[config.mk]
export PLATFORM = ihp-sg13g2
export DESIGN_NAME = fifo_wr_arbiter
export DESIGN_NICKNAME = d
export VERILOG_FILES = /design/src/rtl/fifo_wr_arb_pkg.sv /design/src/rtl/fifo_wr_arbiter_picker.sv /design/src/rtl/fifo_wr_arbiter.sv
export SDC_FILE = /design/constraint.sdc
export NUM_CORES = 1
export LEC_CHECK = 0
export BUFFER_PORTS_ARGS = -buffer_cell sg13g2_buf_2
export CAP_MARGIN = 20
export CORE_AREA = 18 18 81 84
export DETAILED_ROUTE_END_ITERATION = 7
export DIE_AREA = 0 0 99 102
export PLACE_DENSITY = 0.69
export SLEW_MARGIN = 20
export SYNTH_ARGS = -nofsm -noshare
export SYNTH_HDL_FRONTEND = slang
export SYNTH_SLANG_ARGS = --single-unit
[constraint.sdc]
create_clock -name i_clk -period 2.22 [get_ports i_clk]
set_clock_uncertainty 0.2 [all_clocks]
set_input_delay 0.666 -clock i_clk [delete_from_list [all_inputs] [get_ports i_clk]]
set_output_delay 0.666 -clock i_clk [all_outputs]
set_load 0.01 [all_outputs]
[src/rtl/fifo_wr_arb_pkg.sv]
// Shared types and helpers for the FIFO write-port arbiter.
// Holds the FSM state encoding, the statistics counter width and the
// round-robin pick function used by the priority picker.
package fifo_wr_arb_pkg;

    typedef enum logic {
        ST_IDLE  = 1'b0,
        ST_GRANT = 1'b1
    } state_e;

    localparam int STAT_WIDTH = 16;
    localparam int MAX_REQ    = 16;

    typedef struct packed {
        logic        found;
        logic [31:0] idx;
    } pick_t;

    // Rotate the request vector so 'start' lands at bit 0, take the lowest
    // set bit, then map that position back to the original requester index.
    function automatic pick_t rr_pick(input logic [MAX_REQ-1:0] valid,
                                      input int                 start,
                                      input int                 numReq);
        logic [MAX_REQ-1:0] rotated;
        logic [3:0]         pos;
        pick_t              result;
        rotated = '0;
        result  = '0;
        pos     = '0;
        for (int i = 0; i < MAX_REQ; i++) begin
            if (i < numReq) begin
                pos        = 4'((start + i) % numReq);
                rotated[i] = valid[pos];
            end
        end
        for (int i = MAX_REQ - 1; i >= 0; i--) begin
            if (rotated[i]) begin
                result.found = 1'b1;
                result.idx   = 32'((start + i) % numReq);
            end
        end
        return result;
    endfunction

endpackage

[src/rtl/fifo_wr_arbiter_picker.sv]
// Combinational round-robin priority picker: returns the first set request
// at or above start_i, wrapping around, together with a found flag.
module rr_priority_picker
    import fifo_wr_arb_pkg::*;
#(
    parameter int NUM_REQ  = 4,
    parameter int ID_WIDTH = 2
) (
    input  logic [NUM_REQ-1:0]  valid_i,
    input  logic [ID_WIDTH-1:0] start_i,
    output logic                found_o,
    output logic [ID_WIDTH-1:0] idx_o
);

    pick_t pick;

    // Rotate, priority-encode and un-rotate in one combinational step.
    always_comb begin
        pick    = rr_pick(MAX_REQ'(valid_i), int'(start_i), NUM_REQ);
        found_o = pick.found;
        idx_o   = ID_WIDTH'(pick.idx);
    end

endmodule

[src/rtl/fifo_wr_arbiter.sv]
// Round-robin arbiter sharing one FIFO write port among NUM_REQ producers.
// A grantee keeps the port for up to BURST_LEN beats or until it goes idle;
// the next grantee is chosen in the same cycle so bursts chain without a
// bubble. New grants are withheld while the FIFO is almost full.
// Optional per-requester transfer statistics: define FIFO_WR_ARB_STATS_EN.
module fifo_wr_arbiter
    import fifo_wr_arb_pkg::*;
#(
    parameter int NUM_REQ    = 4,
    parameter int DATA_WIDTH = 8,
    parameter int BURST_LEN  = 4,
    parameter int ID_WIDTH   = $clog2(NUM_REQ),
    parameter int CNT_WIDTH  = $clog2(BURST_LEN + 1)
) (
    input  logic                          i_clk,
    input  logic                          i_rst_n,
    input  logic [NUM_REQ-1:0]            i_valid_req,
    input  logic [NUM_REQ*DATA_WIDTH-1:0] i_data_req,
    output logic [NUM_REQ-1:0]            o_ready_req,
    input  logic                          i_fifo_ready,
    input  logic                          i_fifo_almostfull,
    output logic                          o_fifo_valid,
    output logic [DATA_WIDTH-1:0]         o_fifo_data,
    output logic [ID_WIDTH-1:0]           o_grant_id,
`ifdef FIFO_WR_ARB_STATS_EN
    input  logic [ID_WIDTH-1:0]           i_stat_sel,
    input  logic                          i_stat_clr,
    output logic [STAT_WIDTH-1:0]         o_stat_cnt,
`endif
    output logic                          o_busy
);

    state_e                state_q, state_d;
    logic [ID_WIDTH-1:0]   grantId_q, grantId_d;
    logic [ID_WIDTH-1:0]   ptr_q, ptr_d;
    logic [CNT_WIDTH-1:0]  beatCnt_q, beatCnt_d;

    logic                  pickFound;
    logic [ID_WIDTH-1:0]   pickIdx;
    logic [ID_WIDTH-1:0]   pickNext;
    logic                  granted;
    logic                  grantValid;
    logic [DATA_WIDTH-1:0] grantData;
    logic                  xfer;
    logic                  lastBeat;
    logic                  releaseGrant;

    // The pointer is kept at grantee+1 while granted, so the single picker
    // serves both the IDLE search and the release-cycle search, and the
    // current grantee naturally comes last in the rotation.
    rr_priority_picker #(
        .NUM_REQ  (NUM_REQ),
        .ID_WIDTH (ID_WIDTH)
    ) u_picker (
        .valid_i (i_valid_req),
        .start_i (ptr_q),
        .found_o (pickFound),
        .idx_o   (pickIdx)
    );

    assign pickNext     = (pickIdx == ID_WIDTH'(NUM_REQ - 1)) ? '0 : pickIdx + 1'b1;
    assign granted      = (state_q == ST_GRANT);
    assign grantValid   = i_valid_req[grantId_q];
    assign grantData    = i_data_req[grantId_q*DATA_WIDTH +: DATA_WIDTH];
    assign xfer         = granted & grantValid & i_fifo_ready;
    assign lastBeat     = xfer & (beatCnt_q == CNT_WIDTH'(BURST_LEN - 1));
    assign releaseGrant = granted & (~grantValid | lastBeat);

    // Next-state logic: grant from IDLE, count beats, and on release hand
    // the port straight to the next requester when allowed.
    always_comb begin
        state_d   = state_q;
        grantId_d = grantId_q;
        ptr_d     = ptr_q;
        beatCnt_d = beatCnt_q;
        case (state_q)
            ST_IDLE: begin
                if (pickFound && !i_fifo_almostfull) begin
                    state_d   = ST_GRANT;
                    grantId_d = pickIdx;
                    ptr_d     = pickNext;
                    beatCnt_d = '0;
                end
            end
            ST_GRANT: begin
                if (xfer) begin
                    beatCnt_d = beatCnt_q + 1'b1;
                end
                if (releaseGrant) begin
                    beatCnt_d = '0;
                    if (pickFound && !i_fifo_almostfull) begin
                        grantId_d = pickIdx;
                        ptr_d     = pickNext;
                    end else begin
                        state_d = ST_IDLE;
                    end
                end
            end
            default: state_d = ST_IDLE;
        endcase
    end

    // State, grant index, rotation pointer and beat counter registers.
    always_ff @(posedge i_clk or negedge i_rst_n) begin
        if (!i_rst_n) begin
            state_q   <= ST_IDLE;
            grantId_q <= '0;
            ptr_q     <= '0;
            beatCnt_q <= '0;
        end else begin
            state_q   <= state_d;
            grantId_q <= grantId_d;
            ptr_q     <= ptr_d;
            beatCnt_q <= beatCnt_d;
        end
    end

    // Forward the grantee's handshake and data to the FIFO; all quiet in IDLE.
    always_comb begin
        o_fifo_valid = 1'b0;
        o_fifo_data  = '0;
        o_ready_req  = '0;
        if (granted) begin
            o_fifo_valid           = grantValid;
            o_fifo_data            = grantData;
            o_ready_req[grantId_q] = i_fifo_ready;
        end
    end

    assign o_grant_id = grantId_q;
    assign o_busy     = granted;

`ifdef FIFO_WR_ARB_STATS_EN
    logic [STAT_WIDTH-1:0] statCnt_q [NUM_REQ];

    // Saturating per-requester beat counters; a clear beats an increment.
    always_ff @(posedge i_clk or negedge i_rst_n) begin
        if (!i_rst_n) begin
            for (int k = 0; k < NUM_REQ; k++) statCnt_q[k] <= '0;
        end else if (i_stat_clr) begin
            for (int k = 0; k < NUM_REQ; k++) statCnt_q[k] <= '0;
        end else if (xfer && (statCnt_q[grantId_q] != '1)) begin
            statCnt_q[grantId_q] <= statCnt_q[grantId_q] + 1'b1;
        end
    end

    assign o_stat_cnt = statCnt_q[i_stat_sel];
`endif

endmodule

; After elaboration in Yosys (flattened, before gate mapping)
; Index checks and enable logic that the tools add are counted.
[totals]
regBits = 8
latchBits = 0
ram_bits = 0
rom_bits = 0
input_bits = 40
out_inout_bits = 16
word_cells = 72
memories = 0
[op_classes]
n_addsub = 5
multipliers = 0
div = 0
order_cmp = 6
eq_ne = 5
n_shift = 1
n_mux = 33
bitwise_logic = 11
reduce_logical = 7
[op_table]
columns = op, n
row1 = $mux W33, 4
row2 = $shiftx A32 B6 Y8, 1
row3 = $lt A4 B5 Y1 const B, 3
row4 = $mux W2, 5
row5 = $bmux W1 S3, 3
row6 = $mux W1, 9
row7 = $mux W3, 3
row8 = $mux W8, 1
row9 = $pmux W2 S2, 2
row10 = $pmux W3 S2, 1
row11 = $reduce_or A2 Y1, 3
row12 = $lt A2 B5 Y1 const B, 1
row13 = $add A2 B1 Y2 const B, 2
row14 = $add A2 B2 Y2 const B, 2
row15 = $and A1 B1 Y1, 4
row16 = $and A4 B4 Y4, 1
row17 = $bmux W1 S2, 2
row18 = $mux W4, 1
row19 = $add A3 B1 Y3 const B, 1
row20 = $and A1 B1 Y1 const A, 3
row21 = $eq A3 B2 Y1 const B, 1
row22 = $lt A2 B3 Y1 const B, 1
row23 = $ne A3 B1 Y1 const B, 1
row24 = $demux W1 S2, 1
row25 = other kinds (10), 12

; Depth between registers and ports, before layout
; Gate-level depths: netlist of run 1.
[logic_depth]
word_depth = 14
ltp_mapped = 5
ltp_nobuf = 4

; Modules after synthesis
; Synthesis of run 1 repeated with hierarchy kept, for this count alone.
[unflattened]
hier_cells = 74
area_unflattened_um2 = 1293.7
[modules_own_cells]
columns = mod, instances, cells_per_inst, area_per_inst_um2, seq_area_each_um2
row1 = fifo_wr_arbiter, 1, 62, 1168.5, 391.9
row2 = rr_priority_picker, 1, 12, 125.2, 0.0

; Worst setup path before layout of run 1
; OpenSTA, ideal clock, no wires.
[synth_timing]
path_type = input to output
start = input i_valid_req[3]
end = output o_fifo_valid
arrival_ps = 990
required_ps = 1354
path_slack_ps = 364
stages = 2
n_path_buf = 0
path_cell_list = mux4_1 -> and2_2
[synth_via]
elab_chain_cells = 3
[synth_rtl]
columns = item, line_no
row1 = start: declaration, fifo_wr_arbiter.sv:17  ; input logic [NUM_REQ-1:0] i_valid_req,
row2 = $bmux W1 S2, fifo_wr_arbiter.sv:63  ; assign grantValid = i_valid_req[grantId_q];
row3 = $mux W1 (not written as such), fifo_wr_arbiter.sv:63
row4 = $mux W1, fifo_wr_arbiter.sv:123  ; if (granted) begin
row5 = end: declaration, fifo_wr_arbiter.sv:22  ; output logic o_fifo_valid,
; Every way passes these cells. The select of a mux whose other input is x is not followed.

; Final worst setup path of run 1
; Same ends and word-level chain as after synthesis.

==> results of run 1 <==
-- sequential cells by signal, indices dropped and copies added (netlist names) --
register    count
beatCnt_q       3
o_busy          1
o_grant_id      2
ptr_q           2
-- cell type report --
class,instances,area [µm²],area share (%)
Clock buffer,3,27.2,1.42
Inverter,4,21.8,1.13
Multi-Input combinational cell,67,931,48.4
Sequential cell,8,392,20.4
Timing Repair Buffer,62,552,28.7
-- power by group --
| group | internal (mW) | switching (mW) |
|---|---|---|
| registers | 0.271 | 0.0487 |
| clock network | 0.0267 | 0.0294 |
| logic | 0.341 | 0.218 |
| total | 0.639 | 0.296 |
-- layer usage --
metal	routed length (µm)	global-route usage (%)	vias up	part of all wire (%)
Metal1	-	-	439	-
Metal2	1930	12.6	322	52
Metal3	1790	7.69	2	48
Metal4	10	0	0	0.27
Metal5	0	0	-	0
-- worst paths after layout --
kind	from	end	slack, ns
min reg2reg	beatCnt_q[2]	beatCnt_q[2]	0.08
min in group asynchronous	i_rst_n	beatCnt_q[2]	0.56
max reg2reg	o_grant_id[0]	ptr_q[0]	0.86
max in group asynchronous	i_rst_n	o_grant_id[0]	1.23
max	i_valid_req[3]	o_fifo_valid	0.14
min	beatCnt_q[2]	beatCnt_q[2]	0.08
-- synth_stat cells --
library cell / count / area, µm²
nand2_1: 8 / 58.1
a22oi_1: 1 / 10.8
mux4_1: 9 / 343
xor2_1: 1 / 14.5
nor3_1: 2 / 18.1
inv_1: 4 / 21.8
nor4_1: 1 / 10.9
and2_2: 1 / 10.9
a21oi_2: 1 / 14.5
and2_1: 9 / 81.6
mux2_1: 5 / 90.7
dfrbpq_1: 8 / 392
o21ai_1: 6 / 54.4
nor2_1: 3 / 21.8
nor2b_1: 4 / 36.3
buf_2: 1 / 9.07
nand2b_1: 3 / 27.2
nand3_1: 6 / 54.4
buf_8: 1 / 23.6
xnor2_1: 1 / 14.5
nand3b_1: 1 / 12.7
or2_1: 3 / 27.2
buf_1: 4 / 29.0
a221oi_1: 2 / 29.0
-- kinds of logic after synthesis --
logic type / Yosys count / share of synthesized area (%)
xor+xnor: 2 / 2.06
flops: 8 / 27.9
mux: 14 / 30.8
compound gates: 10 / 7.74
buf+inv: 10 / 5.94
simple gates: 41 / 25.5
-- cells in the final DEF, fill, tap and decap left out, drive strengths merged, types with 2 or more instances in the layout --
| master | instances |
|---|---|
| a221oi | 2 |
| and2 | 10 |
| buf | 65 |
| dfrbpq | 8 |
| inv | 4 |
| mux2 | 5 |
| mux4 | 9 |
| nand2 | 8 |
| nand2b | 3 |
| nand3 | 6 |
| nor2 | 3 |
| nor2b | 4 |
| nor3 | 2 |
| o21ai | 6 |
| or2 | 3 |
-- through the flow --
| stage | std cells | cell area [µm²] | util (%) | power (mW) | setup WS [ns] |
|---|---|---|---|---|---|
| after global placement | 141 | 1900 | 47.3 | 0.875 | 0.153 |
| after detailed placement | 141 | 1900 | 47.3 | 0.887 | 0.138 |
| after CTS | 144 | 1920 | 48.0 | 0.944 | 0.138 |
| after global routing | 144 | 1920 | 48.0 | 0.998 | 0.110 |
| after floorplan | 85 | 1410 | - | 0.731 | 0.364 |
| final | 144 | 1920 | 48.0 | 0.935 | 0.142 |
==> impl_metrics.ini, run 1 <==
[outcome]
status = finished clean

[global_route]
grt_first_pass_wirelength_mm = 5.44
overflow = 0
grt_start_max_net_pins = 9
grt_pass1_vias = 804
antenna_found_initial = 0
grt_usage_pct = 4.95

[die]
dieWidth_um = 99
io_pins = 56
fp.dieArea_mm2 = 0.0101
fp-row-count = 17
tap_cells = 0
start_util_pct = 35.1
coreArea_mm2 = 0.00401
die_h_um = 102

[worst_setup_path]
cpMostUsedCell = buf_2
path_buf_inv = 2
rr_worst_depth = 4
required_ns = 1.35
slowest_delay_ns = 0.24
end_kind = output port
cpLargestDelayFamily = multiplexers
startpoint_type = input pin
worstPathCellList = buf_2 > mux4_1 > and2_2 > buf_2
crit_arrival_ns = 1.21
crit_cells = 4
worstPathMaxFanout = 8
crit_slowest_cell = mux4_1
crit_type = in2out

[clock_network]
post-cts-setup-buffers = 0
cts-buffers-inserted = 3
cts_tree = built
ctsHoldBuffers = 0
cts_root_buf = buf_2
clock_path_buffers = 2
insertion_delay_ns = 0.15
htreeDepth = 1
cts_resized = 0
clk_pin_slew_ns = 0.05
clock_sinks = 8

[sta]
rsz0062_at_grt = false
fin_hold_ws_ns = 0.0775
setup-tns-final_ns = 0
setup_violations = 0
fin_crit_sh_pct = 93.6
finalHoldViolations = 0
max_freq_ghz = 0.481
max_slew_margin_pct = 92.8
drv_slew = 0
fanout_violations = 0
worst_pin_slew_ns = 0.181
final.min_clock_period_ns = 2.08

[detailed_routing]
route.detailed.wl_per_inst_um = 25.9
drtIter0Drc = 35
antenna_left = 0
vias_per_cell = 5.30
drt_wl_total_mm = 3.73
drc = 0
drtPass1Iterations = 2
num_vias = 763

[hold_path]
min_path_type = reg2reg
min_path_cells = 1

[synth]
syn_area_mm2 = 0.00141
ys_seq_area_share_pct = 27.9
synth.distinct_cells = 24
syn_area_per_cell_um2 = 16.5
ys_ff_latch = 8
syn_nets = 125
synthCells = 85
yosys_warnings = 1

[placement]
dpl.hpwl_mm = 3.28
io_buffers = 55
place.gp.congestion = 0.511

[power]
powerDensity_mw_per_mm2 = 486
p_leak_nw = 141
ir_drop_uv = 4110

[flow_run]
drv_cap = 0

[finish]
area_growth_pct = 36.8
nets = 186
layout-drive-gt1-share_pct = 42.4
fill_cells = 252
antenna_cells = 0
Power figures use the tool's default switching activity.
==> run 2, diff against run 1 <==
- CORE_AREA: 18 18 81 84 -> 20 20 83 86
- DIE_AREA: 0 0 99 102 -> 0 0 103 106
- clock period: 2.22 -> 2.4 ns (I/O delays scaled with it)
==> run 2 against run 1 <==
Compared with the run above:
- first-iteration DRC count increased by 77%
- non-clock buffer count decreased by 2
- cell area is 0.75% lower
- clock-buffer cell count unchanged
==> impl_metrics.ini, run 2 (synthesized netlist as in run 1, its figures left out) <==
[clock_network]
cts_tree = built
cts_root_buf = buf_2
clock_path_buffers = 2
cts-buffers-inserted = 3
clk_pin_slew_ns = 0.05
htreeDepth = 1
post-cts-setup-buffers = 0
ctsHoldBuffers = 0
cts_resized = 0
insertion_delay_ns = 0.15
clock_sinks = 8

[sta]
setup-tns-final_ns = 0
max_freq_ghz = 0.454
rsz0062_at_grt = false
final.min_clock_period_ns = 2.20
max_slew_margin_pct = 91.7
fin_crit_sh_pct = 91.8
drv_slew = 0
fanout_violations = 0
worst_pin_slew_ns = 0.208
setup_violations = 0
finalHoldViolations = 0

[die]
coreArea_mm2 = 0.00377
io_pins = 56
dieWidth_um = 103
start_util_pct = 37.3
fp.dieArea_mm2 = 0.0109
fp-row-count = 16
tap_cells = 0
die_h_um = 106

[detailed_routing]
drtPass1Iterations = 4
drc = 0
antenna_left = 0
vias_per_cell = 5.62
num_vias = 798
drtIter0Drc = 62
route.detailed.wl_per_inst_um = 27.6
drt_wl_total_mm = 3.91

[finish]
largest_register = beatCnt_q
nets = 184
final_cell_mix = buf_2, mux4_1, and2_1, nand2_1, dfrbpq_1
largest_reg_flops = 3
fill_cells = 230
antenna_cells = 0
layout-drive-gt1-share_pct = 43.0
area_growth_pct = 35.7
final_cell_area_mm2 = 0.00191
layout_commonest_cell = buf_2

[global_route]
grt_pass1_vias = 816
grt_start_max_net_pins = 9
grt_usage_pct = 4.85
grt_first_pass_wirelength_mm = 5.61
overflow = 0
antenna_found_initial = 0

[worst_setup_path]
crit_type = in2out
startpoint_type = input pin
crit_arrival_ns = 1.28
worstPathMaxFanout = 8
end_kind = output port
required_ns = 1.48

[outcome]
status = finished clean

[power]
ir_drop_uv = 1470
powerDensity_mw_per_mm2 = 453
p_leak_nw = 126

[flow_run]
drv_cap = 0

[placement]
io_buffers = 55
place.gp.congestion = 0.524
dpl_cell_area_mm2 = 0.00188
dpl.hpwl_mm = 3.43

[hold_path]
min_path_type = reg2reg
==> run 2: cell count changes in the layout (fill, tap and decap cells not counted) <==
cell / delta
buf_1: -2
==> run 2: per-stage QoR <==
stage / cells / total power, mW / util [%] / setup slack, ns / hold slack (ns)
floorplan: 85 / 0.676 / - / 0.436 / 0.0554
global placement: 139 / 0.812 / 49.9 / 0.225 / 0.0642
detailed placement: 139 / 0.823 / 49.9 / 0.197 / 0.0666
CTS: 142 / 0.874 / 50.6 / 0.195 / 0.0818
global route: 142 / 0.921 / 50.6 / 0.154 / 0.0913
finish: 142 / 0.864 / 50.6 / 0.196 / 0.0807
==> run 2: critical path, cell delays in order <==
cell	delay, ns
buf_2	0.09
mux4_1	0.25
and2_2	0.13
buf_2	0.09
==> run 2: power by group <==
| part | internal [mW] | switching (mW) | total (mW) |
|---|---|---|---|
| clock | 0.0247 | 0.0274 | 0.0522 |
| combinational | 0.312 | 0.203 | 0.514 |
| sequential | 0.250 | 0.0472 | 0.298 |
| total | 0.587 | 0.277 | 0.864 |
==> run 2: final timing paths <==
path,startpoint,endpoint,slack [ns],cells past startpoint
worst max-delay path,i_valid_req[3],o_fifo_valid,0.20,4
worst min-delay path,beatCnt_q[2],beatCnt_q[2],0.08,1
worst max register to register,o_grant_id[0],o_grant_id[0],1.03,4
worst min register to register,beatCnt_q[2],beatCnt_q[2],0.08,1
max in group asynchronous,i_rst_n,ptr_q[0],1.35,1
min in group asynchronous,i_rst_n,beatCnt_q[2],0.62,1
==> run 2: area by class of cell <==
cell class	instances	area, µm²	area share [%]
multi-input cells	67	931	48.8
inverters	4	21.8	1.14
flip-flops and latches	8	392	20.5
clock buffers	3	27.2	1.43
repair buffers	60	537	28.1
==> run 2: per-layer routing <==
layer   track usage (%)  routed length, µm  up-vias
Metal1                -                  -      435
Metal2             14.4               2570      359
Metal3             6.25               1340        4
Metal4                0                  6        0
Metal5                0                  0        -
==> run 3, diff against run 2 <==
- PLACE_DENSITY: 0.69 -> 0.67
==> run 3 against run 2 <==
Compared with the run above:
- global-route usage increased by 0.35 points
- flip-flop and latch count unchanged
- register-to-register slack got worse by 0.04 ns
- sequential share of layout area decreased by 0.14 points
- critical path depth unchanged
- largest cell class unchanged
==> impl_metrics.ini, run 3 (synthesized netlist as in run 1, its figures left out) <==
[flow_run]
drv_cap = 0

[die]
die_h_um = 106
fp-row-count = 16
dieWidth_um = 103
coreArea_mm2 = 0.00377
io_pins = 56
tap_cells = 0
fp.dieArea_mm2 = 0.0109
start_util_pct = 37.3

[sta]
setup_violations = 0
fanout_violations = 0
max_freq_ghz = 0.457
final.min_clock_period_ns = 2.19
setup-tns-final_ns = 0
max_slew_margin_pct = 90.9
worst_pin_slew_ns = 0.229
drv_slew = 0
final.setup.worst_slack_ns = 0.213
fin_crit_sh_pct = 91.1
finalHoldViolations = 0
rsz0062_at_grt = false
fin_hold_ws_ns = 0.0801

[detailed_routing]
wl_metal3_mm = 1.84
vias_per_cell = 5.79
drtIter0Drc = 66
route.detailed.wl_per_inst_um = 28.7
drc = 0
antenna_left = 0
drt_wl_total_mm = 4.14
num_vias = 834
metal2_length_mm = 2.17
metal4_length_um = 122
drtPass1Iterations = 4

[worst_setup_path]
crit_arrival_ns = 1.27
startpoint_type = input pin
required_ns = 1.48
worstPathMaxFanout = 8
end_kind = output port
crit_type = in2out

[clock_network]
cts-buffers-inserted = 3
post-cts-setup-buffers = 0
clock_sinks = 8
cts_tree = built
cts_root_buf = buf_2
cts_resized = 0
clk_pin_slew_ns = 0.05
htreeDepth = 1
clock_path_buffers = 2
insertion_delay_ns = 0.16
ctsHoldBuffers = 0

[finish]
largest_reg_flops = 3
antenna_cells = 0
nets = 186
multi_input_area_um2 = 931
fill_cells = 234
layout-drive-gt1-share_pct = 41.7
final_core_util_pct = 50.9
final_cell_mix = buf_2, mux4_1, and2_1, nand2_1, dfrbpq_1
register_area_um2 = 392
largest_register = beatCnt_q
layout_commonest_cell = buf_2
area_growth_pct = 36.6

[power]
p_leak_nw = 127
power_mw = 0.873
powerDensity_mw_per_mm2 = 454
ir_drop_uv = 4500

[placement]
pre_cts_slack_ns = 0.212
io_buffers = 55
dpl.hpwl_mm = 3.66
place.gp.congestion = 0.603

[global_route]
grt_pass1_vias = 841
grt_start_max_net_pins = 9
overflow = 0
grt_first_pass_wirelength_mm = 6.06
antenna_found_initial = 0
grt_usage_pct = 5.19

[hold_path]
min_path_type = reg2reg

[outcome]
status = finished clean
[run 3: cell count changes in the layout (fill, tap and decap cells not counted)]
cell / previous run / this run
buf_1: 4 / 7
buf_2: 59 / 58
[run 3: through the flow]
| stage | std cells | instance area (µm²) |
|---|---|---|
| 6_report | 144 | 1920 |
| 3_3_place_gp | 141 | 1890 |
| 4_1_cts | 144 | 1920 |
| 2_1_floorplan | 85 | 1410 |
| 3_5_place_dp | 141 | 1890 |
| 5_1_grt | 144 | 1920 |
[run 3: path summary, 6_finish.rpt]
kind                           startpoint  slack [ns]  cells after the start       endpoint
max                        i_valid_req[3]        0.21                      4   o_fifo_valid
min                          beatCnt_q[2]        0.08                      1   beatCnt_q[2]
max reg2reg                 o_grant_id[0]        0.99                      4       ptr_q[0]
min reg2reg                  beatCnt_q[2]        0.08                      1   beatCnt_q[2]
max in group asynchronous         i_rst_n        1.35                      1  o_grant_id[0]
min in group asynchronous         i_rst_n        0.61                      1   beatCnt_q[1]
[run 3: layer usage]
metal	part of all wire [%]	track usage [%]
Metal3	45	7.44
Metal4	2.9	0
Metal2	52	14.4
Metal5	0	0
[run 3: critical path, cell delays in order]
cell and delay (ns):
buf_2 0.09, mux4_1 0.24, and2_2 0.13, buf_2 0.09
[run 3: cell type report]
cell class	count	area share (%)
flip-flops and latches	8	20.4
clock buffers	3	1.42
multi-input cells	67	48.4
repair buffers	62	28.6
inverters	4	1.13
[run 3: where the power goes]
part           switching [mW]  total (mW)  internal [mW]
Clock                  0.0291      0.0539         0.0247
Combinational           0.207       0.521          0.314
Sequential             0.0473       0.298          0.250
Total                   0.283       0.873          0.589
